This design was run with a modified .lib file in place of the original IHP SG13G2 PDK's. Gate delays, capacitances and power were changed (see the excerpt below), so these are not the results of the original IHP SG13G2. The PDK's .lef, .gds and wire RC files are unchanged.

[src/rtl/alu_exec_stage.sv]
// Registered ALU execute stage with valid/ready handshakes on both sides.
// A one-entry skid buffer keeps in_ready registered while sustaining one op per cycle.
module alu_exec_stage #(
  parameter int WIDTH = 32
) (
  input  logic             clk,
  input  logic             rst_n,
  input  logic             in_valid,
  output logic             in_ready,
  input  logic [2:0]       ALUControl,
  input  logic [WIDTH-1:0] SrcA,
  input  logic [WIDTH-1:0] SrcB,
  output logic             out_valid,
  input  logic             out_ready,
  output logic [WIDTH-1:0] ALUResult,
  output logic             Zero,
  output logic             illegal
);

  logic [WIDTH-1:0] calc_result;
  logic             calc_zero;
  logic             calc_illegal;

  logic             s_valid;
  logic [WIDTH-1:0] s_result;
  logic             s_zero;
  logic             s_illegal;

  logic             accept;
  logic             out_fire;

  always_comb begin
    calc_result  = '0;
    calc_illegal = 1'b0;
    case (ALUControl)
      3'b000:  calc_result = SrcA + SrcB;
      3'b001:  calc_result = SrcA - SrcB;
      3'b010:  calc_result = SrcA & SrcB;
      3'b011:  calc_result = SrcA | SrcB;
      3'b101:  calc_result = {{(WIDTH-1){1'b0}}, ($signed(SrcA) < $signed(SrcB))};
      default: calc_illegal = 1'b1;
    endcase
  end

  assign calc_zero = (calc_result == '0);
  assign in_ready  = !s_valid;
  assign accept    = in_valid && in_ready;
  assign out_fire  = out_valid && out_ready;

  // Accepts never coincide with an S->O move because in_ready is low whenever S is full.
  always_ff @(posedge clk or negedge rst_n) begin
    if (!rst_n) begin
      out_valid <= 1'b0;
      ALUResult <= '0;
      Zero      <= 1'b0;
      illegal   <= 1'b0;
      s_valid   <= 1'b0;
      s_result  <= '0;
      s_zero    <= 1'b0;
      s_illegal <= 1'b0;
    end else if (accept) begin
      if (!out_valid || out_fire) begin
        out_valid <= 1'b1;
        ALUResult <= calc_result;
        Zero      <= calc_zero;
        illegal   <= calc_illegal;
      end else begin
        s_valid   <= 1'b1;
        s_result  <= calc_result;
        s_zero    <= calc_zero;
        s_illegal <= calc_illegal;
      end
    end else if (out_fire) begin
      if (s_valid) begin
        ALUResult <= s_result;
        Zero      <= s_zero;
        illegal   <= s_illegal;
        s_valid   <= 1'b0;
      end else begin
        out_valid <= 1'b0;
      end
    end
  end

endmodule

[config.mk]
export PLATFORM = ihp-sg13g2
export DESIGN_NAME = alu_exec_stage
export DESIGN_NICKNAME = d
export VERILOG_FILES = /design/src/rtl/alu_exec_stage.sv
export SDC_FILE = /design/constraint.sdc
export NUM_CORES = 1
export LEC_CHECK = 0
export BUFFER_PORTS_ARGS = -buffer_cell sg13g2_buf_2
export CORE_MARGIN = 30
export CORE_UTILIZATION = 50
export CTS_CLUSTER_DIAMETER = 60
export DETAILED_ROUTE_END_ITERATION = 10
export LIB_FILES = /design/modified/sg13g2_stdcell_typ_1p20V_25C.lib
export PLACE_DENSITY = 0.68
export RECOVER_POWER = 100
export REMOVE_ABC_BUFFERS = 1
export SLEW_MARGIN = 20
export SYNTH_ARGS = -nofsm -noshare
export SYNTH_HDL_FRONTEND = slang
export SYNTH_SLANG_ARGS = --single-unit
[constraint.sdc]
create_clock -name clk -period 3.32 [get_ports clk]
set_input_delay 0.664 -clock clk [delete_from_list [all_inputs] [get_ports clk]]
set_output_delay 0.664 -clock clk [all_outputs]
set_load 0.05 [all_outputs]
[ihp-sg13g2_excerpts/config.mk]
# Some lines of ihp-sg13g2/config.mk
# The design's config.mk overrides what is set with ?=.
export DONT_USE_CELLS += \
sg13g2_lgcp_1 \
sg13g2_sighold \
sg13g2_slgcp_1 \
sg13g2_dfrbp_2
export MIN_ROUTING_LAYER    ?= Metal2
export MAX_ROUTING_LAYER    ?= Metal5
[ihp-sg13g2_excerpts/tech.lef]
# Some lines of ihp-sg13g2/lef/sg13g2_tech.lef
LAYER Metal2
  TYPE ROUTING ;
  DIRECTION VERTICAL ;
  PITCH 0.48 ;
  WIDTH 0.20 ;
END Metal2
LAYER Metal3
  TYPE ROUTING ;
  DIRECTION HORIZONTAL ;
  PITCH 0.42 ;
  WIDTH 0.20 ;
END Metal3
LAYER Metal4
  TYPE ROUTING ;
  DIRECTION VERTICAL ;
  PITCH 0.48 ;
  WIDTH 0.20 ;
END Metal4
LAYER Metal5
  TYPE ROUTING ;
  DIRECTION HORIZONTAL ;
  PITCH 0.42 ;
  WIDTH 0.20 ;
END Metal5
# Some lines of ihp-sg13g2/lef/sg13g2_stdcell.lef
SITE CoreSite
  CLASS CORE ;
  SIZE 0.48 BY 3.78 ;
END CoreSite
[ihp-sg13g2_excerpts/setRC.tcl]
# Some lines of ihp-sg13g2/setRC.tcl
# kohm/um and pF/um, for estimates until the routed wires are extracted.
set_layer_rc -layer Metal2 -resistance 2.53519E-03 -capacitance 1.69121E-04
set_layer_rc -layer Metal3 -resistance 1.54329E-03 -capacitance 1.82832E-04
set_layer_rc -layer Metal4 -resistance 6.31424E-04 -capacitance 1.66454E-04
set_layer_rc -layer Metal5 -resistance 6.84051E-04 -capacitance 8.57431E-05
set_wire_rc -signal -resistance 2.07259E-03 -capacitance 1.73072E-04
set_wire_rc -clock -resistance 2.48603E-03 -capacitance 1.44812E-04
[ihp-sg13g2_excerpts/modified/cells.lib]
/* Modified .lib (not the original IHP SG13G2 values) */
/* Excerpt of the modified library that the flow read. Cells: for some kinds of gate, the type with
   the most total area after synthesis of the first run. Some cells of the worst setup path after
   layout of the first run are included. Some of that path's arcs have their delay table, with only
   the index points near the path's slews and loads. Of an arc's conditions, only those that set its
   delay on the path are kept. The other tables are samples, cut to their first index points. Other
   cells, attributes and tables are omitted. */
/* /design/modified/sg13g2_stdcell_typ_1p20V_25C.lib (modified) */
library (sg13g2_stdcell_typ_1p20V_25C) {
  delay_model : table_lookup;
  capacitive_load_unit (1,pf);
  leakage_power_unit : "1pW";
  time_unit : "1ns";
  voltage_unit : "1V";
  nom_voltage : 1.2;
  power_lut_template (POWER_7x7ds1) {
    variable_1 : input_transition_time;
    variable_2 : total_output_net_capacitance;
  }
  lu_table_template (TIMING_DELAY_7x7ds1) {
    variable_1 : input_net_transition;
    variable_2 : total_output_net_capacitance;
  }
  power_lut_template (passive_POWER_7x1ds1) {
    variable_1 : input_transition_time;
  }
  cell (sg13g2_a21oi_1) {
    area : 9.072;
    cell_leakage_power : 90.4368;
    pin (Y) {
      direction : "output";
      function : "!((A1*A2)+B1)";
      internal_power () {
        related_pin : "B1";
        rise_power (POWER_7x7ds1) {
          index_1 ("0.0186, 0.0966");
          index_2 ("0.001, 0.0234, 0.039");
          values ( \
            "0.00246935, 0.00296204, 0.00291659", \
            "0.0024039, 0.00268801, 0.0027409" \
          );
        }
      }
    }
    pin (A1) {
      direction : "input";
      capacitance : 0.00331531;
      rise_capacitance : 0.00328451;
      fall_capacitance : 0.00334611;
    }
    pin (A2) {
      direction : "input";
      capacitance : 0.00335444;
      rise_capacitance : 0.0034054;
      fall_capacitance : 0.00330348;
    }
    pin (B1) {
      direction : "input";
      capacitance : 0.00316612;
      rise_capacitance : 0.00324368;
      fall_capacitance : 0.00308857;
    }
  }
  cell (sg13g2_a221oi_1) {
    area : 14.5152;
    pin (Y) {
      direction : "output";
      function : "!((A1*A2)+(B1*B2)+C1)";
      timing () {
        related_pin : "B2";
        timing_sense : negative_unate;
        timing_type : combinational;
        when : "(A1 * !A2 * B1 * !C1)";
        cell_fall (TIMING_DELAY_7x7ds1) {
          index_1 ("0.0186, 0.0966, 0.174");
          index_2 ("0.001, 0.0234, 0.039");
          values ( \
            "0.037415, 0.108418, 0.156713", \
            "0.0600051, 0.13659, 0.185263", \
            "0.0753188, 0.161045, 0.211543" \
          );
        }
      }
    }
    pin (A1) {
      direction : "input";
      capacitance : 0.00326321;
      rise_capacitance : 0.00323537;
      fall_capacitance : 0.00329104;
    }
    pin (A2) {
      direction : "input";
      capacitance : 0.00330272;
      rise_capacitance : 0.00335584;
      fall_capacitance : 0.00324961;
    }
    pin (B1) {
      direction : "input";
      capacitance : 0.00321698;
      rise_capacitance : 0.00320783;
      fall_capacitance : 0.00322614;
    }
    pin (B2) {
      direction : "input";
      capacitance : 0.00332265;
      rise_capacitance : 0.00339378;
      fall_capacitance : 0.00325153;
    }
    pin (C1) {
      direction : "input";
      capacitance : 0.00314149;
      rise_capacitance : 0.00322671;
      fall_capacitance : 0.00305627;
    }
  }
  cell (sg13g2_and2_1) {
    area : 9.072;
    cell_leakage_power : 83.9421;
    pin (X) {
      direction : "output";
      function : "(A*B)";
      timing () {
        related_pin : "B";
        timing_sense : positive_unate;
        timing_type : combinational;
        cell_rise (TIMING_DELAY_7x7ds1) {
          index_1 ("0.0186, 0.0966");
          index_2 ("0.001, 0.0234");
          values ( \
            "0.0566915, 0.111766", \
            "0.0814256, 0.137131" \
          );
        }
      }
    }
    pin (A) {
      direction : "input";
      capacitance : 0.00287309;
      rise_capacitance : 0.00287514;
      fall_capacitance : 0.00287104;
    }
    pin (B) {
      direction : "input";
      capacitance : 0.00286582;
      rise_capacitance : 0.00292613;
      fall_capacitance : 0.0028055;
    }
  }
  cell (sg13g2_buf_1) {
    area : 7.2576;
    cell_leakage_power : 61.7775;
    pin (X) {
      direction : "output";
      function : "A";
      timing () {
        related_pin : "A";
        timing_sense : positive_unate;
        timing_type : combinational;
        cell_rise (TIMING_DELAY_7x7ds1) {
          index_1 ("0.0186, 0.0966, 0.174");
          index_2 ("0.001, 0.0234, 0.039");
          values ( \
            "0.0337966, 0.0784142, 0.108046", \
            "0.0564225, 0.101475, 0.131155", \
            "0.0705758, 0.11613, 0.145753" \
          );
        }
      }
    }
    pin (A) {
      direction : "input";
      capacitance : 0.00219549;
      rise_capacitance : 0.00222395;
      fall_capacitance : 0.00216703;
    }
  }
  cell (sg13g2_dfrbpq_1) {
    area : 48.9888;
    cell_leakage_power : 530.937;
    pin (Q) {
      direction : "output";
      function : "IQ";
      timing () {
        related_pin : "CLK";
        timing_sense : non_unate;
        timing_type : rising_edge;
        cell_rise (TIMING_DELAY_7x7ds1) {
          index_1 ("0.0186, 0.0966");
          index_2 ("0.001, 0.0234");
          values ( \
            "0.131302, 0.186107", \
            "0.162862, 0.21815" \
          );
        }
      }
    }
    pin (CLK) {
      direction : "input";
      capacitance : 0.0025758;
      rise_capacitance : 0.0027615;
      fall_capacitance : 0.00235916;
      internal_power () {
        rise_power (passive_POWER_7x1ds1) {
          index_1 ("0.0186, 0.0966, 0.174");
          values ( \
            "0.0104945, 0.0101275, 0.0101526" \
          );
        }
      }
    }
    pin (D) {
      direction : "input";
      capacitance : 0.00132025;
      rise_capacitance : 0.00131086;
      fall_capacitance : 0.00132964;
    }
    pin (RESET_B) {
      direction : "input";
      capacitance : 0.00473059;
      rise_capacitance : 0.00473983;
      fall_capacitance : 0.00472289;
    }
    ff (IQ,IQN) {
      clear : "RESET_B'";
      clocked_on : "CLK";
      next_state : "D";
    }
  }
  cell (sg13g2_inv_1) {
    area : 5.4432;
    cell_leakage_power : 59.853;
    pin (Y) {
      direction : "output";
      function : "!(A)";
      timing () {
        related_pin : "A";
        timing_sense : negative_unate;
        timing_type : combinational;
        cell_rise (TIMING_DELAY_7x7ds1) {
          index_1 ("0.0186, 0.0966");
          index_2 ("0.001, 0.0234, 0.039");
          values ( \
            "0.0215929, 0.0891417, 0.134544", \
            "0.0418251, 0.133748, 0.180959" \
          );
        }
      }
    }
    pin (A) {
      direction : "input";
      capacitance : 0.00326889;
      rise_capacitance : 0.00332789;
      fall_capacitance : 0.00320991;
    }
  }
  cell (sg13g2_mux2_1) {
    area : 18.144;
    cell_leakage_power : 184.754;
    pin (X) {
      direction : "output";
      function : "(!S*A0)+(S*A1)";
      timing () {
        related_pin : "A0";
        timing_sense : positive_unate;
        timing_type : combinational;
        cell_rise (TIMING_DELAY_7x7ds1) {
          index_1 ("0.0186, 0.0966, 0.174");
          index_2 ("0.001, 0.0234");
          values ( \
            "0.0723191, 0.136964", \
            "0.104828, 0.169777", \
            "0.12695, 0.192716" \
          );
        }
      }
    }
    pin (A0) {
      direction : "input";
      capacitance : 0.0030308;
      rise_capacitance : 0.00307708;
      fall_capacitance : 0.00298451;
    }
    pin (A1) {
      direction : "input";
      capacitance : 0.00314422;
      rise_capacitance : 0.00319032;
      fall_capacitance : 0.00309813;
    }
    pin (S) {
      direction : "input";
      capacitance : 0.00550484;
      rise_capacitance : 0.00555528;
      fall_capacitance : 0.00545439;
    }
  }
  cell (sg13g2_nand2_1) {
    area : 7.2576;
    cell_leakage_power : 46.31;
    pin (Y) {
      direction : "output";
      function : "!(A*B)";
      timing () {
        related_pin : "B";
        timing_sense : negative_unate;
        timing_type : combinational;
        cell_fall (TIMING_DELAY_7x7ds1) {
          index_1 ("0.0966, 0.174, 0.3294");
          index_2 ("0.001, 0.0234, 0.039");
          values ( \
            "0.0399952, 0.11059, 0.153784", \
            "0.0495607, 0.131561, 0.176881", \
            "0.0618632, 0.165883, 0.216875" \
          );
        }
      }
    }
    pin (A) {
      direction : "input";
      capacitance : 0.00282821;
      rise_capacitance : 0.00286909;
      fall_capacitance : 0.00278734;
    }
    pin (B) {
      direction : "input";
      capacitance : 0.00291856;
      rise_capacitance : 0.00303411;
      fall_capacitance : 0.002803;
    }
  }
  cell (sg13g2_nor2_1) {
    area : 7.2576;
    cell_leakage_power : 70.485;
    pin (Y) {
      direction : "output";
      function : "!(A+B)";
    }
    pin (A) {
      direction : "input";
      capacitance : 0.00291905;
      rise_capacitance : 0.00289169;
      fall_capacitance : 0.00294641;
    }
    pin (B) {
      direction : "input";
      capacitance : 0.0028023;
      rise_capacitance : 0.00287306;
      fall_capacitance : 0.00273153;
    }
  }
  cell (sg13g2_nor3_1) {
    area : 9.072;
    pin (Y) {
      direction : "output";
      function : "!(A+B+C)";
      timing () {
        related_pin : "B";
        timing_sense : negative_unate;
        timing_type : combinational;
        cell_rise (TIMING_DELAY_7x7ds1) {
          index_1 ("0.0186, 0.0966, 0.174");
          index_2 ("0.001, 0.0234, 0.039");
          values ( \
            "0.0691889, 0.26206, 0.394721", \
            "0.0935884, 0.289927, 0.422945", \
            "0.10905, 0.315379, 0.448476" \
          );
        }
      }
    }
    pin (A) {
      direction : "input";
      capacitance : 0.00289054;
      rise_capacitance : 0.00285132;
      fall_capacitance : 0.00292975;
    }
    pin (B) {
      direction : "input";
      capacitance : 0.00290137;
      rise_capacitance : 0.00289214;
      fall_capacitance : 0.0029106;
    }
    pin (C) {
      direction : "input";
      capacitance : 0.00278281;
      rise_capacitance : 0.00285713;
      fall_capacitance : 0.00270849;
    }
  }
  cell (sg13g2_o21ai_1) {
    area : 9.072;
    cell_leakage_power : 149.435;
    pin (Y) {
      direction : "output";
      function : "!((A1+A2)*B1)";
      timing () {
        related_pin : "B1";
        timing_sense : negative_unate;
        timing_type : combinational;
        when : "(!A1 * A2)";
        cell_fall (TIMING_DELAY_7x7ds1) {
          index_1 ("0.0966, 0.174, 0.3294");
          index_2 ("0.001, 0.0234");
          values ( \
            "0.0369495, 0.118732", \
            "0.0448967, 0.143034", \
            "0.0550645, 0.180508" \
          );
        }
      }
      internal_power () {
        related_pin : "B1";
        rise_power (POWER_7x7ds1) {
          index_1 ("0.0186, 0.0966");
          index_2 ("0.001, 0.0234");
          values ( \
            "0.00203685, 0.00265452", \
            "0.00185239, 0.00237064" \
          );
        }
      }
    }
    pin (A1) {
      direction : "input";
      capacitance : 0.00465274;
      rise_capacitance : 0.00478057;
      fall_capacitance : 0.00452491;
    }
    pin (A2) {
      direction : "input";
      capacitance : 0.00461003;
      rise_capacitance : 0.00486801;
      fall_capacitance : 0.00435205;
    }
    pin (B1) {
      direction : "input";
      capacitance : 0.00442929;
      rise_capacitance : 0.00455348;
      fall_capacitance : 0.0043051;
    }
  }
  cell (sg13g2_or2_1) {
    area : 9.072;
    cell_leakage_power : 116.044;
    pin (X) {
      direction : "output";
      function : "(A+B)";
      timing () {
        related_pin : "A";
        timing_sense : positive_unate;
        timing_type : combinational;
        cell_rise (TIMING_DELAY_7x7ds1) {
          index_1 ("0.0186, 0.0966");
          index_2 ("0.001, 0.0234, 0.039");
          values ( \
            "0.0434024, 0.0942026, 0.127646", \
            "0.0720184, 0.123222, 0.156706" \
          );
        }
      }
    }
    pin (A) {
      direction : "input";
      capacitance : 0.002765;
      rise_capacitance : 0.00275442;
      fall_capacitance : 0.00277557;
    }
    pin (B) {
      direction : "input";
      capacitance : 0.00257277;
      rise_capacitance : 0.00263084;
      fall_capacitance : 0.0025147;
    }
  }
  cell (sg13g2_xnor2_1) {
    area : 14.5152;
    cell_leakage_power : 159.709;
    pin (Y) {
      direction : "output";
      function : "!(A^B)";
      timing () {
        related_pin : "A";
        timing_sense : positive_unate;
        timing_type : combinational;
        when : "B";
        cell_fall (TIMING_DELAY_7x7ds1) {
          index_1 ("0.0186, 0.0966");
          index_2 ("0.001, 0.0234");
          values ( \
            "0.0754646, 0.178027", \
            "0.113138, 0.215916" \
          );
        }
      }
    }
    pin (A) {
      direction : "input";
      capacitance : 0.00612775;
      rise_capacitance : 0.00616393;
      fall_capacitance : 0.00609157;
    }
    pin (B) {
      direction : "input";
      capacitance : 0.00554626;
      rise_capacitance : 0.00556947;
      fall_capacitance : 0.00552304;
    }
  }
}
Results with the modified .lib:
; Word-level counts from Yosys, hierarchy flattened
; Cells that the tools add are included.
; Widths: inputs -> output; s select.
[totals]
regBits = 70
latchBits = 0
ramBits = 0
romBits = 0
input_bits = 71
output_inout_bits = 36
word_cells = 56
mem_count = 0
[classes]
add_sub_neg = 2
multipliers = 0
div_mod_pow = 0
order_cmp = 1
eq_ne = 7
n_shift = 0
n_mux = 21
bitwise_logic = 3
n_reduce_logical = 14
[ops]
columns = operator, count
row1 = $pmux 32 s5, 1
row2 = $mux 32, 4
row3 = $add 32x32->32, 1
row4 = $and 32x32->32, 1
row5 = $logic_not 32->1, 1
row6 = $lt 32x32->1, 1
row7 = $or 32x32->32, 1
row8 = $sub 32x32->32, 1
row9 = $mux 1, 16
row10 = $eq 3x2->1 const B, 2
row11 = $reduce_and 3->1, 2
row12 = $reduce_or 5->1, 1
row13 = $ne 2x1->1 const B, 2
row14 = $reduce_and 2->1, 2
row15 = $reduce_bool 2->1, 2
row16 = $eq 3x1->1 const B, 1
row17 = $eq 3x3->1 const B, 1
row18 = $logic_not 3->1, 1
row19 = $logic_and 1x1->1, 2
row20 = $logic_not 1->1, 2
row21 = $ne 2x2->1 const B, 1
row22 = $logic_or 1x1->1, 1
row23 = $not 1->1, 1

; Logic depth before layout (Yosys ltp)
; Gate-level depths: netlist of the first run.
[logic_depth]
depth_word = 5
depth_mapped = 21
mapped_depth_nobuf = 15

; Least setup slack after synthesis of the first run
; Ideal clock, no wire load.
[synth_path]
path_type = input to register
start = input port SrcA[5]
end = register s_zero
setup_ns = 0.103
arrival_ns = 2.438
t_required_ns = 3.217
setup_slack_ns = 0.779
cell_stages = 20
path_buffers = 5
cell_sequence = buf_2 nor3_1 a221oi_1 buf_2 and3_1 a221oi_1 buf_2 a21o_1 buf_1 a22oi_1 buf_2 nor2_1 a221oi_1 nor3_1 mux2_1 a221oi_1 nand4_1 nor4_2 nand3_1 o21ai_1
[synth_via]
elab_chain_cells = 3
word_cells_on_any_way = 7
classes_between = 2 x add/sub / 1 x order compare / 1 x mux / 2 x bitwise / 1 x reduce/logical
[synth_lines]
columns = item, line
row1 = from (decl), 11  ; input logic [WIDTH-1:0] SrcA,
row2 = "$sub 32x32->32, or another cell as far along", 37  ; 3'b001: calc_result = SrcA - SrcB;
row3 = $pmux 32 s5 (*), 35  ; case (ALUControl)
row4 = $logic_not 32->1 (*), 45  ; assign calc_zero = (calc_result == '0);
row5 = to (signal assigned), 70  ; s_zero <= calc_zero;
row6 = to (decl), 26  ; logic s_zero;
; Every way passes the cells marked *; elsewhere a longest branch is shown, timed or not.
; A chain may end at the register's enable or synchronous reset.

; Worst setup path after layout of the first run
[layout_path]
start = input port SrcA[5]
end = register Zero
[layout_via]
elab_chain_cells = 5
word_cells_on_any_way = 9
classes_between = 2 x add/sub / 1 x order compare / 3 x mux / 2 x bitwise / 1 x reduce/logical
[layout_lines]
columns = item, line
row1 = "$sub 32x32->32, or another cell as far along", 37
row2 = $pmux 32 s5 (*), 35
row3 = $logic_not 32->1 (*), 45
row4 = $mux 1 (*), 62  ; if (!out_valid || out_fire) begin
row5 = $mux 1 (*), 61  ; end else if (accept) begin
row6 = to (signal assigned), 65  ; Zero <= calc_zero;
row7 = to (signal assigned), 76  ; Zero <= s_zero;
row8 = to (decl), 16  ; output logic Zero,
; Every way passes the cells marked *; elsewhere a longest branch is shown, timed or not. The select of a mux whose other input is x is not followed.

; Use of the excerpt's cells after synthesis of the first run
[synth_cells_by_type]
columns = cell, count, area_um2
row1 = dfrbpq_1, 70, 3429.2
row2 = o21ai_1, 141, 1279.2
row3 = a21oi_1, 129, 1170.3
row4 = nand2_1, 135, 979.8
row5 = nor2_1, 118, 856.4
row6 = buf_1, 102, 740.3
row7 = a221oi_1, 49, 711.2
row8 = mux2_1, 32, 580.6
row9 = xnor2_1, 28, 406.4
row10 = nor3_1, 41, 372.0
row11 = and2_1, 40, 362.9
row12 = inv_1, 46, 250.4
row13 = or2_1, 22, 199.6
row14 = types not in the excerpt (21), 317, 3482.3
row15 = all cells, 1270, 14820.5

; Cell delays on the worst setup path of the routed design of the first run
; Loads are pin plus wire capacitance. Wire resistance can move a delay away from a plain table lookup.
[layout_path_start]
path_type = input to register
input_arrival_ns = 0.6640
[layout_path_arcs]
columns = cell, pins, edges, wire_delay_in_ns, in_slew_ns, fanout, output_load_pF, arc_delay_ns, out_arrival_ns
row1 = buf_1, A -> X, rise -> rise, 0.0001, 0.0002, 3, 0.0130, 0.0522, 0.7162
row2 = buf_1, A -> X, rise -> rise, 0.0001, 0.0410, 8, 0.0364, 0.1094, 0.8258
row3 = xor2_1, B -> X, rise -> fall, 0.0004, 0.1044, 3, 0.0185, 0.1651, 0.9913
row4 = nor3_1, B -> Y, fall -> rise, 0.0001, 0.1392, 4, 0.0186, 0.2606, 1.2520
row5 = nor2b_1, B_N -> Y, rise -> rise, 0.0003, 0.2572, 1, 0.0037, 0.1546, 1.4069
row6 = and2_1, B -> X, rise -> rise, 0.0000, 0.0555, 5, 0.0223, 0.1210, 1.5279
row7 = a221oi_1, A2 -> Y, rise -> fall, 0.0002, 0.0808, 2, 0.0159, 0.1125, 1.6406
row8 = a221oi_1, B2 -> Y, fall -> rise, 0.0005, 0.1120, 2, 0.0131, 0.1875, 1.8286
row9 = buf_1, A -> X, rise -> rise, 0.0002, 0.1689, 7, 0.0357, 0.1381, 1.9669
row10 = a221oi_1, B2 -> Y, rise -> fall, 0.0009, 0.1031, 3, 0.0111, 0.0961, 2.0638
row11 = nor3_1, C -> Y, fall -> rise, 0.0001, 0.1015, 4, 0.0237, 0.2814, 2.3453
row12 = o21ai_1, A1 -> Y, rise -> fall, 0.0003, 0.3121, 3, 0.0140, 0.1368, 2.4824
row13 = a22oi_1, B2 -> Y, fall -> rise, 0.0002, 0.0948, 2, 0.0138, 0.1167, 2.5993
row14 = o21ai_1, B1 -> Y, rise -> fall, 0.0002, 0.1124, 1, 0.0080, 0.0652, 2.6647
row15 = xnor2_1, A -> Y, fall -> fall, 0.0001, 0.0530, 2, 0.0084, 0.1260, 2.7908
row16 = a221oi_1, B1 -> Y, fall -> rise, 0.0001, 0.0754, 2, 0.0106, 0.1516, 2.9426
row17 = nand2_1, B -> Y, rise -> fall, 0.0001, 0.1465, 1, 0.0046, 0.0587, 3.0013
row18 = a22oi_1, B1 -> Y, fall -> rise, 0.0000, 0.0379, 1, 0.0031, 0.0580, 3.0594
[layout_capture]
arrival_ns = 3.0594
t_required_ns = 3.4026
setup_slack_ns = 0.3432

Results with the modified .lib:
==> results of run 1 <==
## sequential cells by signal, indices dropped and copies added (netlist names)
| register | flops |
|---|---|
| ALUResult | 32 |
| s_valid | 1 |
| illegal | 1 |
| Zero | 1 |
| s_zero | 1 |
| s_result | 32 |
| s_illegal | 1 |
| out_valid | 1 |
## cells in the final DEF, fill, tap and decap left out, drive strengths merged
cell type / n
buf: 246
o21ai: 141
nand2: 136
a21oi: 129
nor2: 119
dfrbpq: 70
a221oi: 49
inv: 46
nor2b: 45
nor3: 44
and2: 40
nand2b: 37
a22oi: 35
nand3: 34
mux2: 32
nor4: 29
xnor2: 28
nand4: 22
or2: 22
a21o: 21
xor2: 16
and3: 10
or3: 10
or4: 9
nand3b: 9
and4: 5
## per-layer routing
layer	vias up	part of all wire (%)
Metal1	4721	-
Metal2	4381	49
Metal3	268	47
Metal4	2	3.7
Metal5	-	0.043
## Yosys cell counts
library cell,count
nand3_1,34
xnor2_1,28
buf_4,5
nand2b_1,37
and2_1,40
nand2_2,1
nor2b_2,1
nand3b_1,9
inv_1,46
nand2_1,135
a22oi_1,35
or4_1,9
or3_1,10
mux2_1,32
xor2_1,16
buf_2,23
a221oi_1,49
dfrbpq_1,70
or2_1,22
nor2_2,1
buf_1,102
and4_1,5
nor2_1,118
nor3_1,41
a21oi_1,129
nor3_2,3
o21ai_1,141
a21o_1,21
buf_8,2
nor4_2,2
nor4_1,27
nand4_1,22
and3_1,10
nor2b_1,44
## critical path, cell delays in order
cell,delay [ns]
buf_1,0.05
buf_1,0.11
xor2_1,0.17
nor3_1,0.26
nor2b_1,0.15
and2_1,0.12
a221oi_1,0.11
a221oi_1,0.19
buf_1,0.14
a221oi_1,0.10
nor3_1,0.28
o21ai_1,0.14
a22oi_1,0.12
o21ai_1,0.07
xnor2_1,0.13
a221oi_1,0.15
nand2_1,0.06
a22oi_1,0.06
## path summary, 6_finish.rpt
| kind | from | endpoint | slack, ns | cells after the start |
|---|---|---|---|---|
| max in group asynchronous | rst_n | ALUResult[2] | 2.01 | 5 |
| min reg2reg | ALUResult[4] | ALUResult[4] | 0.22 | 2 |
| min in group asynchronous | rst_n | ALUResult[8] | 0.70 | 1 |
| min | ALUResult[4] | ALUResult[4] | 0.22 | 2 |
| max reg2reg | out_valid | s_result[28] | 2.07 | 7 |
| max | SrcA[5] | Zero | 0.34 | 18 |
## power by group
group | internal (uW) | switching [uW] | total, uW
Clock | 648 | 279 | 928
Sequential | 1600 | 119 | 1720
Combinational | 525 | 1070 | 1590
## per-stage QoR
| step | total power [uW] | hold WS, ns |
|---|---|---|
| 6_report | 4240 | 0.219 |
| 4_1_cts | 4300 | 0.222 |
| 3_5_place_dp | 3360 | 0.218 |
| 3_3_place_gp | 3330 | 0.215 |
| 5_1_grt | 4470 | 0.234 |
| 2_1_floorplan | 2820 | 0.210 |
## cell families after synthesis
kind of cell | after synthesis | share of synthesized area, %
mux | 32 | 3.92
buf+inv | 178 | 8.90
flops | 70 | 23.1
xor+xnor | 44 | 4.31
simple gates | 571 | 34.0
compound gates | 375 | 25.7
## final cells by class
| class | count | area, sq um |
|---|---|---|
| clock buffers | 27 | 840 |
| inverters | 46 | 250 |
| flip-flops and latches | 70 | 3430 |
| fillers | 1786 | 13000 |
| multi-input cells | 1022 | 10100 |
| repair buffers | 219 | 1700 |
==> impl_metrics.env, run 1 <==
export IMPL_status="finished, violations left"
export IMPL_violations="max-fanout violations"
export IMPL_antenna_found_initial=0
export IMPL_htree_num_levels=4
export IMPL_hp_class="flop to flop"
export IMPL_critPathMaxFanout=8
export IMPL_grt_ovfl_total=0
export IMPL_leakage_uw=0.752
export IMPL_coreArea_sq_um=29200
export IMPL_metal4_usage_pct=0
export IMPL_irDropWorstVdd_uv=3850
export IMPL_fin_cells=1384
export IMPL_synth_seq_cells=70
export IMPL_final_nets=1447
export IMPL_drc_errors=0
export IMPL_grt_pass1_wl_um=58300
export IMPL_port_buffers=106
export IMPL_final_area_sq_um=16300
export IMPL_ys_types=34
export IMPL_drv_slew=0
export IMPL_yosysSeqAreaShare_pct=23.1
export IMPL_min_period_over_period_pct=89.7
export IMPL_netlist_top_cells_area="dfrbpq_1, o21ai_1, a21oi_1"
export IMPL_tap_cells=0
export IMPL_syn_area_sq_um=14800
export IMPL_synth_top_area_share_pct=23.1
export IMPL_chipHeight_um=232
export IMPL_vias=9372
export IMPL_use_metal2_pct=21.4
export IMPL_end_kind="flop"
export IMPL_cts_root_buf="buf_8"
export IMPL_antenna_cells=0
export IMPL_grtUsageTotal_pct=8.98
export IMPL_rsz0062_at_grt="false"
export IMPL_arrival_ns=3.06
export IMPL_worst_ep_required_time_ns=3.40
export IMPL_drtAntennaViolNets=0
export IMPL_worstSkewPairLatency_ns=0.19
export IMPL_use_metal3_pct=15.1
export IMPL_yosysWarnings=1
export IMPL_grt_pass1_vias=9034
export IMPL_clock_skew_ns=0.00446
export IMPL_max_freq_mhz=336
export IMPL_max_cap_viol_count=0
export IMPL_final_hold_viol_count=0
export IMPL_dp_cells=1357
export IMPL_metal2_length_um=18300
export IMPL_cts_tree="built"
export IMPL_start_util_pct=50.7
export IMPL_holdBufCountCts=0
export IMPL_syn_area_per_cell_sq_um=11.7
export IMPL_routedWlPerCell_um=27.0
export IMPL_pre_cts_ws_ns=0.293
export IMPL_die_w_um=232
export IMPL_yosys_area_top_type="dfrbpq_1"
export IMPL_cts_resized=0
export IMPL_ios=107
export IMPL_setup_tns_final_ns=0
export IMPL_post_cts_setup_buffer_count=0
export IMPL_grt_max_degree=17
export IMPL_routed_wl_metal4_um=1400
export IMPL_areaGrowthSynthToFinish_pct=9.83
export IMPL_wl_um=37400
export IMPL_tightest_slew_ns=0.377
export IMPL_final_setup_worst_slack_ns=0.343
export IMPL_die_area_sq_um=53900
export IMPL_cts_sinks=70
export IMPL_max_slew_margin_pct=85.0
export IMPL_cts_buffers=17
export IMPL_placed_area_sq_um=15500
export IMPL_setup_viol=0
export IMPL_vias_per_cell=6.77
export IMPL_drt_pass1_iter_count=5
export IMPL_dp_hpwl_um=31300
export IMPL_post_route_util_pct=55.7
export IMPL_path_class="primary input to flop"
export IMPL_min_period_ns=2.98
export IMPL_clk_transition_reported_paths_ns=0.02
export IMPL_netlist_instances=1270
export IMPL_drive_above_1_share_pct=6.86
export IMPL_wl_metal3_um=17600
export IMPL_startpoint_type="primary input"
export IMPL_rows=45
export IMPL_top_usage_layer="Metal2"
export IMPL_p_per_area_nw_per_um2=260
export IMPL_clockBufferDepth=2
export IMPL_first_iter_violations=637
export IMPL_place_congestion=0.532
export IMPL_drv_fanout=1
Power figures use the tool's default switching activity.
==> inputs of run 2 (changes only) <==
ABC_AREA = 1   (was not set)
PLACE_DENSITY = 0.69   (was 0.68)
clock period = 3.1 ns   (was 3.32 ns; I/O delays follow)
Results with the modified .lib:
==> impl_metrics.env, run 2 <==
export IMPL_status="finished, violations left"
export IMPL_violations="max-fanout violations"
export IMPL_p_int_uw=2810
export IMPL_drv_fanout=1
export IMPL_synthMuxAreaShare_pct=0.313
export IMPL_final_area_sq_um=13300
export IMPL_cts_buffers=17
export IMPL_drtAntennaViolNets=0
export IMPL_syn_area_sq_um=11600
export IMPL_whs_ns=0.226
export IMPL_synth_xor_area_share_pct=0.251
export IMPL_yosysWarnings=1
export IMPL_startpoint_type="primary input"
export IMPL_path_delay_family="simple AND/OR/NAND/NOR gates"
export IMPL_min_period_ns=2.79
export IMPL_irDropWorstVdd_uv=19700
export IMPL_syn_area_per_cell_sq_um=11.2
export IMPL_reg2reg_from="s_valid"
export IMPL_drc_errors=0
export IMPL_wl_metal3_um=11600
export IMPL_cts_root_buf="buf_8"
export IMPL_vias_per_cell=5.72
export IMPL_place_congestion=0.524
export IMPL_clk_transition_reported_paths_ns=0.02
export IMPL_antenna_found_initial=0
export IMPL_metal2_length_um=13700
export IMPL_rows=40
export IMPL_synth_top_area_share_pct=29.6
export IMPL_p_clk_share_pct=23.4
export IMPL_min_period_over_period_pct=90.0
export IMPL_rsz0062_at_grt="false"
export IMPL_layout_commonest_cell="nand2_1"
export IMPL_dp_hpwl_um=21800
export IMPL_tap_cells=0
export IMPL_routedWlPerCell_um=22.0
export IMPL_fin_cells=1191
export IMPL_crit_top_cell="nand2_2"
export IMPL_routed_wl_metal4_um=949
export IMPL_synth_comb_area_leader="simple AND/OR/NAND/NOR gates"
export IMPL_cts_tree="built"
export IMPL_synth_seq_cells=70
export IMPL_power_uw=4320
export IMPL_switchingPower_uw=1510
export IMPL_first_iter_violations=377
export IMPL_grt_max_degree=17
export IMPL_grtUsageTotal_pct=7.71
export IMPL_holdBufCountCts=0
export IMPL_port_buffers=106
export IMPL_yosysSeqAreaShare_pct=29.6
export IMPL_critPathMaxFanout=6
export IMPL_start_util_pct=50.5
export IMPL_final_hold_viol_count=0
export IMPL_worst_path_buf_inv=1
export IMPL_seqPwrFrac_pct=42.4
export IMPL_ys_types=30
export IMPL_coreArea_sq_um=22900
export IMPL_combPwrFrac_pct=34.1
export IMPL_drt_pass1_iter_count=7
export IMPL_yosys_area_top_type="dfrbpq_1"
export IMPL_switching_share_pct=34.9
export IMPL_path_class="primary input to flop"
export IMPL_vias=6816
export IMPL_grt_pass1_wl_um=40900
export IMPL_max_slew_margin_pct=82.1
export IMPL_max_freq_mhz=358
export IMPL_setup_viol=0
export IMPL_placed_area_sq_um=12600
export IMPL_setup_tns_final_ns=0
export IMPL_holdCritStartpoint="ALUResult[13]"
export IMPL_chipHeight_um=212
export IMPL_yosys_area_share_simple_pct=41.9
export IMPL_yosys_most_used_dff="dfrbpq_1"
export IMPL_mostFrequentLayoutCells="nand2_1, inv_1, nand3_1"
export IMPL_synth_most_common_cell="nand2_1"
export IMPL_grt_pass1_vias=6621
export IMPL_drive_above_1_share_pct=16.4
export IMPL_slowest_delay_ns=0.07
export IMPL_largestRegisters="ALUResult: 32 flops, s_result: 32 flops"
export IMPL_grt_ovfl_total=0
export IMPL_end_kind="flop"
export IMPL_leakage_uw=0.552
export IMPL_max_cap_viol_count=0
export IMPL_netlist_instances=1034
export IMPL_post_cts_setup_buffer_count=0
export IMPL_antenna_cells=0
export IMPL_clockBufferDepth=2
export IMPL_cts_resized=0
export IMPL_ios=107
export IMPL_htree_num_levels=4
export IMPL_synth_compound_area_share_pct=17.6
export IMPL_wl_um=26200
export IMPL_areaGrowthSynthToFinish_pct=14.7
export IMPL_netlist_top_cells_area="dfrbpq_1, nand2_1, nand3_1"
export IMPL_drv_slew=0
export IMPL_dp_cells=1164
export IMPL_critPathLaunch="SrcA[1]"
export IMPL_arrival_ns=2.87
export IMPL_hp_class="flop to flop"
export IMPL_p_per_area_nw_per_um2=325
export IMPL_slowest_stage="nand2b_2"
export IMPL_tightest_slew_ns=0.448
export IMPL_cts_sinks=70
export IMPL_die_area_sq_um=45000
export IMPL_clock_skew_ns=0.0122
export IMPL_final_nets=1254
export IMPL_die_w_um=212
export IMPL_worst_ep_required_time_ns=3.18
export IMPL_ys_top_cells_by_count="nand2_1, inv_1, nand3_1"
export IMPL_worstSkewPairLatency_ns=0.19
## run 2: changes by cell type in the layout (fill, tap and decap cells not counted), moves of 36 or more
| cell | previous run | this run |
|---|---|---|
| nor2b_1 | 44 | 5 |
| nor3_1 | 43 | 3 |
| nand2_1 | 136 | 228 |
| nand3_1 | 34 | 126 |
| nor2_1 | 118 | 65 |
| and2_1 | 40 | 4 |
| inv_1 | 46 | 142 |
| a221oi_1 | 49 | 2 |
| nand2_2 | 0 | 74 |
| o21ai_1 | 141 | 101 |
| buf_1 | 156 | 96 |
## run 2: metrics by stage
stage	util [%]	setup WS [ns]
finish	57.9	0.309
global placement	55.0	0.118
floorplan	-	-0.340
detailed placement	55.0	0.140
CTS	58.6	0.317
global route	57.9	0.0190
## run 2: layout make-up
cell class              count  area [sq um]
flip-flops and latches     70          3430
clock buffers              27           840
multi-input cells         781          6870
fillers                  1441          9650
repair buffers            163          1300
inverters                 150           842
## run 2: layer usage
metal	up-vias	share of wire [%]	global-route usage [%]
Metal3	148	44	12.3
Metal5	-	0.034	0
Metal4	2	3.6	0.302
Metal1	3681	-	-
Metal2	2985	52	19.0
## run 2: final timing paths
path / endpoint / depth (start not counted) / slack [ns]
worst max-delay path: s_zero / 53 / 0.31
worst min-delay path: ALUResult[13] / 2 / 0.23
worst max register to register: ALUResult[16] / 11 / 1.62
worst min register to register: ALUResult[13] / 2 / 0.23
max in group asynchronous: ALUResult[21] / 5 / 1.86
min in group asynchronous: s_valid / 1 / 0.63
## run 2: worst register-to-register path, delay by kind of cell (launching register included)
kind / cells / stage delay, ns
DFF: 1 / 0.13
AOI/OAI and AO/OA: 4 / 0.18
and+or+nand+nor: 2 / 0.40
buffers and inverters: 5 / 0.64
## run 2: power groups by stage
stage	Clock, uW	Sequential [uW]	Combinational, uW
floorplan	0	2130	763
global placement	0	1830	1510
detailed placement	0	1840	1530
CTS	1020	1840	1540
global route	1060	1860	1630
finish	1010	1830	1470
## run 2: cell families after synthesis
kind of cell,count (synthesis)
compound gates,216
simple gates,561
xor+xnor,2
mux,2
flops,70
buf+inv,183
==> inputs of run 3 (changes only) <==
PLACE_DENSITY = 0.82   (was 0.69)
RECOVER_POWER = not set   (was 100)
Results with the modified .lib:
==> impl_metrics.env, run 3 (synthesis gave the netlist of run 2 again) <==
export IMPL_cts_tree="built"
export IMPL_clock_skew_ns=0.0126
export IMPL_reg2reg_depth=11
export IMPL_critPathMaxFanout=6
export IMPL_ios=107
export IMPL_hold_end="ALUResult[13]"
export IMPL_areaGrowthSynthToFinish_pct=16.3
export IMPL_min_period_ns=2.56
export IMPL_grtUsageTotal_pct=7.93
export IMPL_drc_errors=0
export IMPL_vias_per_cell=5.89
export IMPL_path_delay_family="simple AND/OR/NAND/NOR gates"
export IMPL_metal2_length_um=14200
export IMPL_max_cap_viol_count=0
export IMPL_drv_fanout=1
export IMPL_violations="max-fanout violations"
export IMPL_max_freq_mhz=391
export IMPL_reg2reg_from="s_valid"
export IMPL_fill_cells=1351
export IMPL_leakage_uw=0.560
export IMPL_largestRegisters="ALUResult: 32 flops, s_result: 32 flops"
export IMPL_port_buffers=106
export IMPL_worst_ep_required_time_ns=3.20
export IMPL_routed_wl_metal4_um=971
export IMPL_drtAntennaViolNets=0
export IMPL_vias=7038
export IMPL_ff2ff_setup_slack_ns=1.67
export IMPL_rsz0062_at_grt="false"
export IMPL_hold_depth=2
export IMPL_startpoint_type="primary input"
export IMPL_max_slew_margin_pct=84.6
export IMPL_final_area_sq_um=13500
export IMPL_worst_path_buf_inv=1
export IMPL_cts_root_buf="buf_8"
export IMPL_drv_slew=0
export IMPL_start_util_pct=50.5
export IMPL_grt_ovfl_total=0
export IMPL_hp_class="flop to flop"
export IMPL_slowest_stage="nand3_1"
export IMPL_holdBufCountCts=0
export IMPL_chipHeight_um=212
export IMPL_place_congestion=0.520
export IMPL_mostFrequentLayoutCells="nand2_1, inv_1, nand3_1"
export IMPL_whs_ns=0.226
export IMPL_arrival_ns=2.65
export IMPL_slowest_delay_ns=0.08
export IMPL_regToRegEndpoint="ALUResult[27]"
export IMPL_die_w_um=212
export IMPL_crit_top_cell="nand2_2"
export IMPL_die_area_sq_um=45000
export IMPL_placed_area_sq_um=12600
export IMPL_holdCritStartpoint="ALUResult[13]"
export IMPL_drive_above_1_share_pct=21.6
export IMPL_worstSkewPairLatency_ns=0.19
export IMPL_drt_pass1_iter_count=5
export IMPL_rows=40
export IMPL_path_class="primary input to flop"
export IMPL_p_per_area_nw_per_um2=326
export IMPL_grt_max_degree=17
export IMPL_setup_viol=0
export IMPL_tightest_slew_ns=0.387
export IMPL_htree_num_levels=4
export IMPL_coreArea_sq_um=22900
export IMPL_routedWlPerCell_um=22.4
export IMPL_status="finished, violations left"
export IMPL_antenna_cells=0
export IMPL_grt_pass1_vias=6812
export IMPL_post_cts_setup_buffer_count=0
export IMPL_min_period_over_period_pct=82.4
export IMPL_clk_transition_reported_paths_ns=0.02
export IMPL_wl_um=26800
export IMPL_dp_hpwl_um=22000
export IMPL_grt_pass1_wl_um=42000
export IMPL_antenna_found_initial=0
export IMPL_layout_commonest_cell="nand2_1"
export IMPL_clockBufferDepth=2
export IMPL_fin_cells=1194
export IMPL_cts_buffers=17
export IMPL_cts_sinks=70
export IMPL_final_nets=1257
export IMPL_end_kind="flop"
export IMPL_irDropWorstVdd_uv=8890
export IMPL_cts_resized=0
export IMPL_final_hold_viol_count=0
export IMPL_wl_metal3_um=11600
export IMPL_first_iter_violations=440
export IMPL_tap_cells=0
export IMPL_dp_cells=1167
## run 3: through the flow
| stage | utilization (%) | power (uW) | worst slack, ns | setup TNS, ns |
|---|---|---|---|---|
| after floorplan | - | 2900 | -0.340 | -9.78 |
| after global placement | 55.0 | 3330 | 0.388 | 0 |
| after detailed placement | 55.0 | 3370 | 0.372 | 0 |
| after CTS | 58.7 | 4410 | 0.558 | 0 |
| after global routing | 58.7 | 4610 | 0.302 | 0 |
| final | 58.7 | 4390 | 0.544 | 0 |
## run 3: cell type report
type	instances	area, sq um	share of cell area [%]
flip-flops and latches	70	3430	25.5
multi-input cells	781	6950	51.6
inverters	150	847	6.29
repair buffers	166	1400	10.4
clock buffers	27	840	6.24
## run 3: how the worst max path moves through the flow
stage / start / to / slack (ns) / depth (start not counted)
3_3_place_gp: SrcA[1] / Zero / 0.39 / 35
6_report: SrcA[1] / Zero / 0.54 / 55
5_1_grt: SrcA[1] / s_zero / 0.30 / 53
4_1_cts: SrcA[0] / s_zero / 0.56 / 35
3_5_place_dp: SrcA[1] / Zero / 0.37 / 55
2_1_floorplan: in_valid / ALUResult[0] / -0.34 / 8
## run 3: power by group
part / total [uW] / switching (uW) / internal, uW
sequential: 1830 / 117 / 1710
combinational: 1540 / 1100 / 445
clock: 1020 / 322 / 694
total: 4390 / 1540 / 2850
## run 3: layer usage
metal | up-vias | part of all wire [%] | global-route usage [%]
Metal4 | 3 | 3.6 | 0.0487
Metal5 | - | 0.12 | 0
Metal2 | 3158 | 53 | 20.2
Metal3 | 189 | 43 | 12.3
Metal1 | 3688 | - | -
## run 3: worst min-delay path, cell delays in order (launching register included)
cell,delay [ns]
dfrbpq_1,0.14
nand2_1,0.03
o21ai_1,0.03
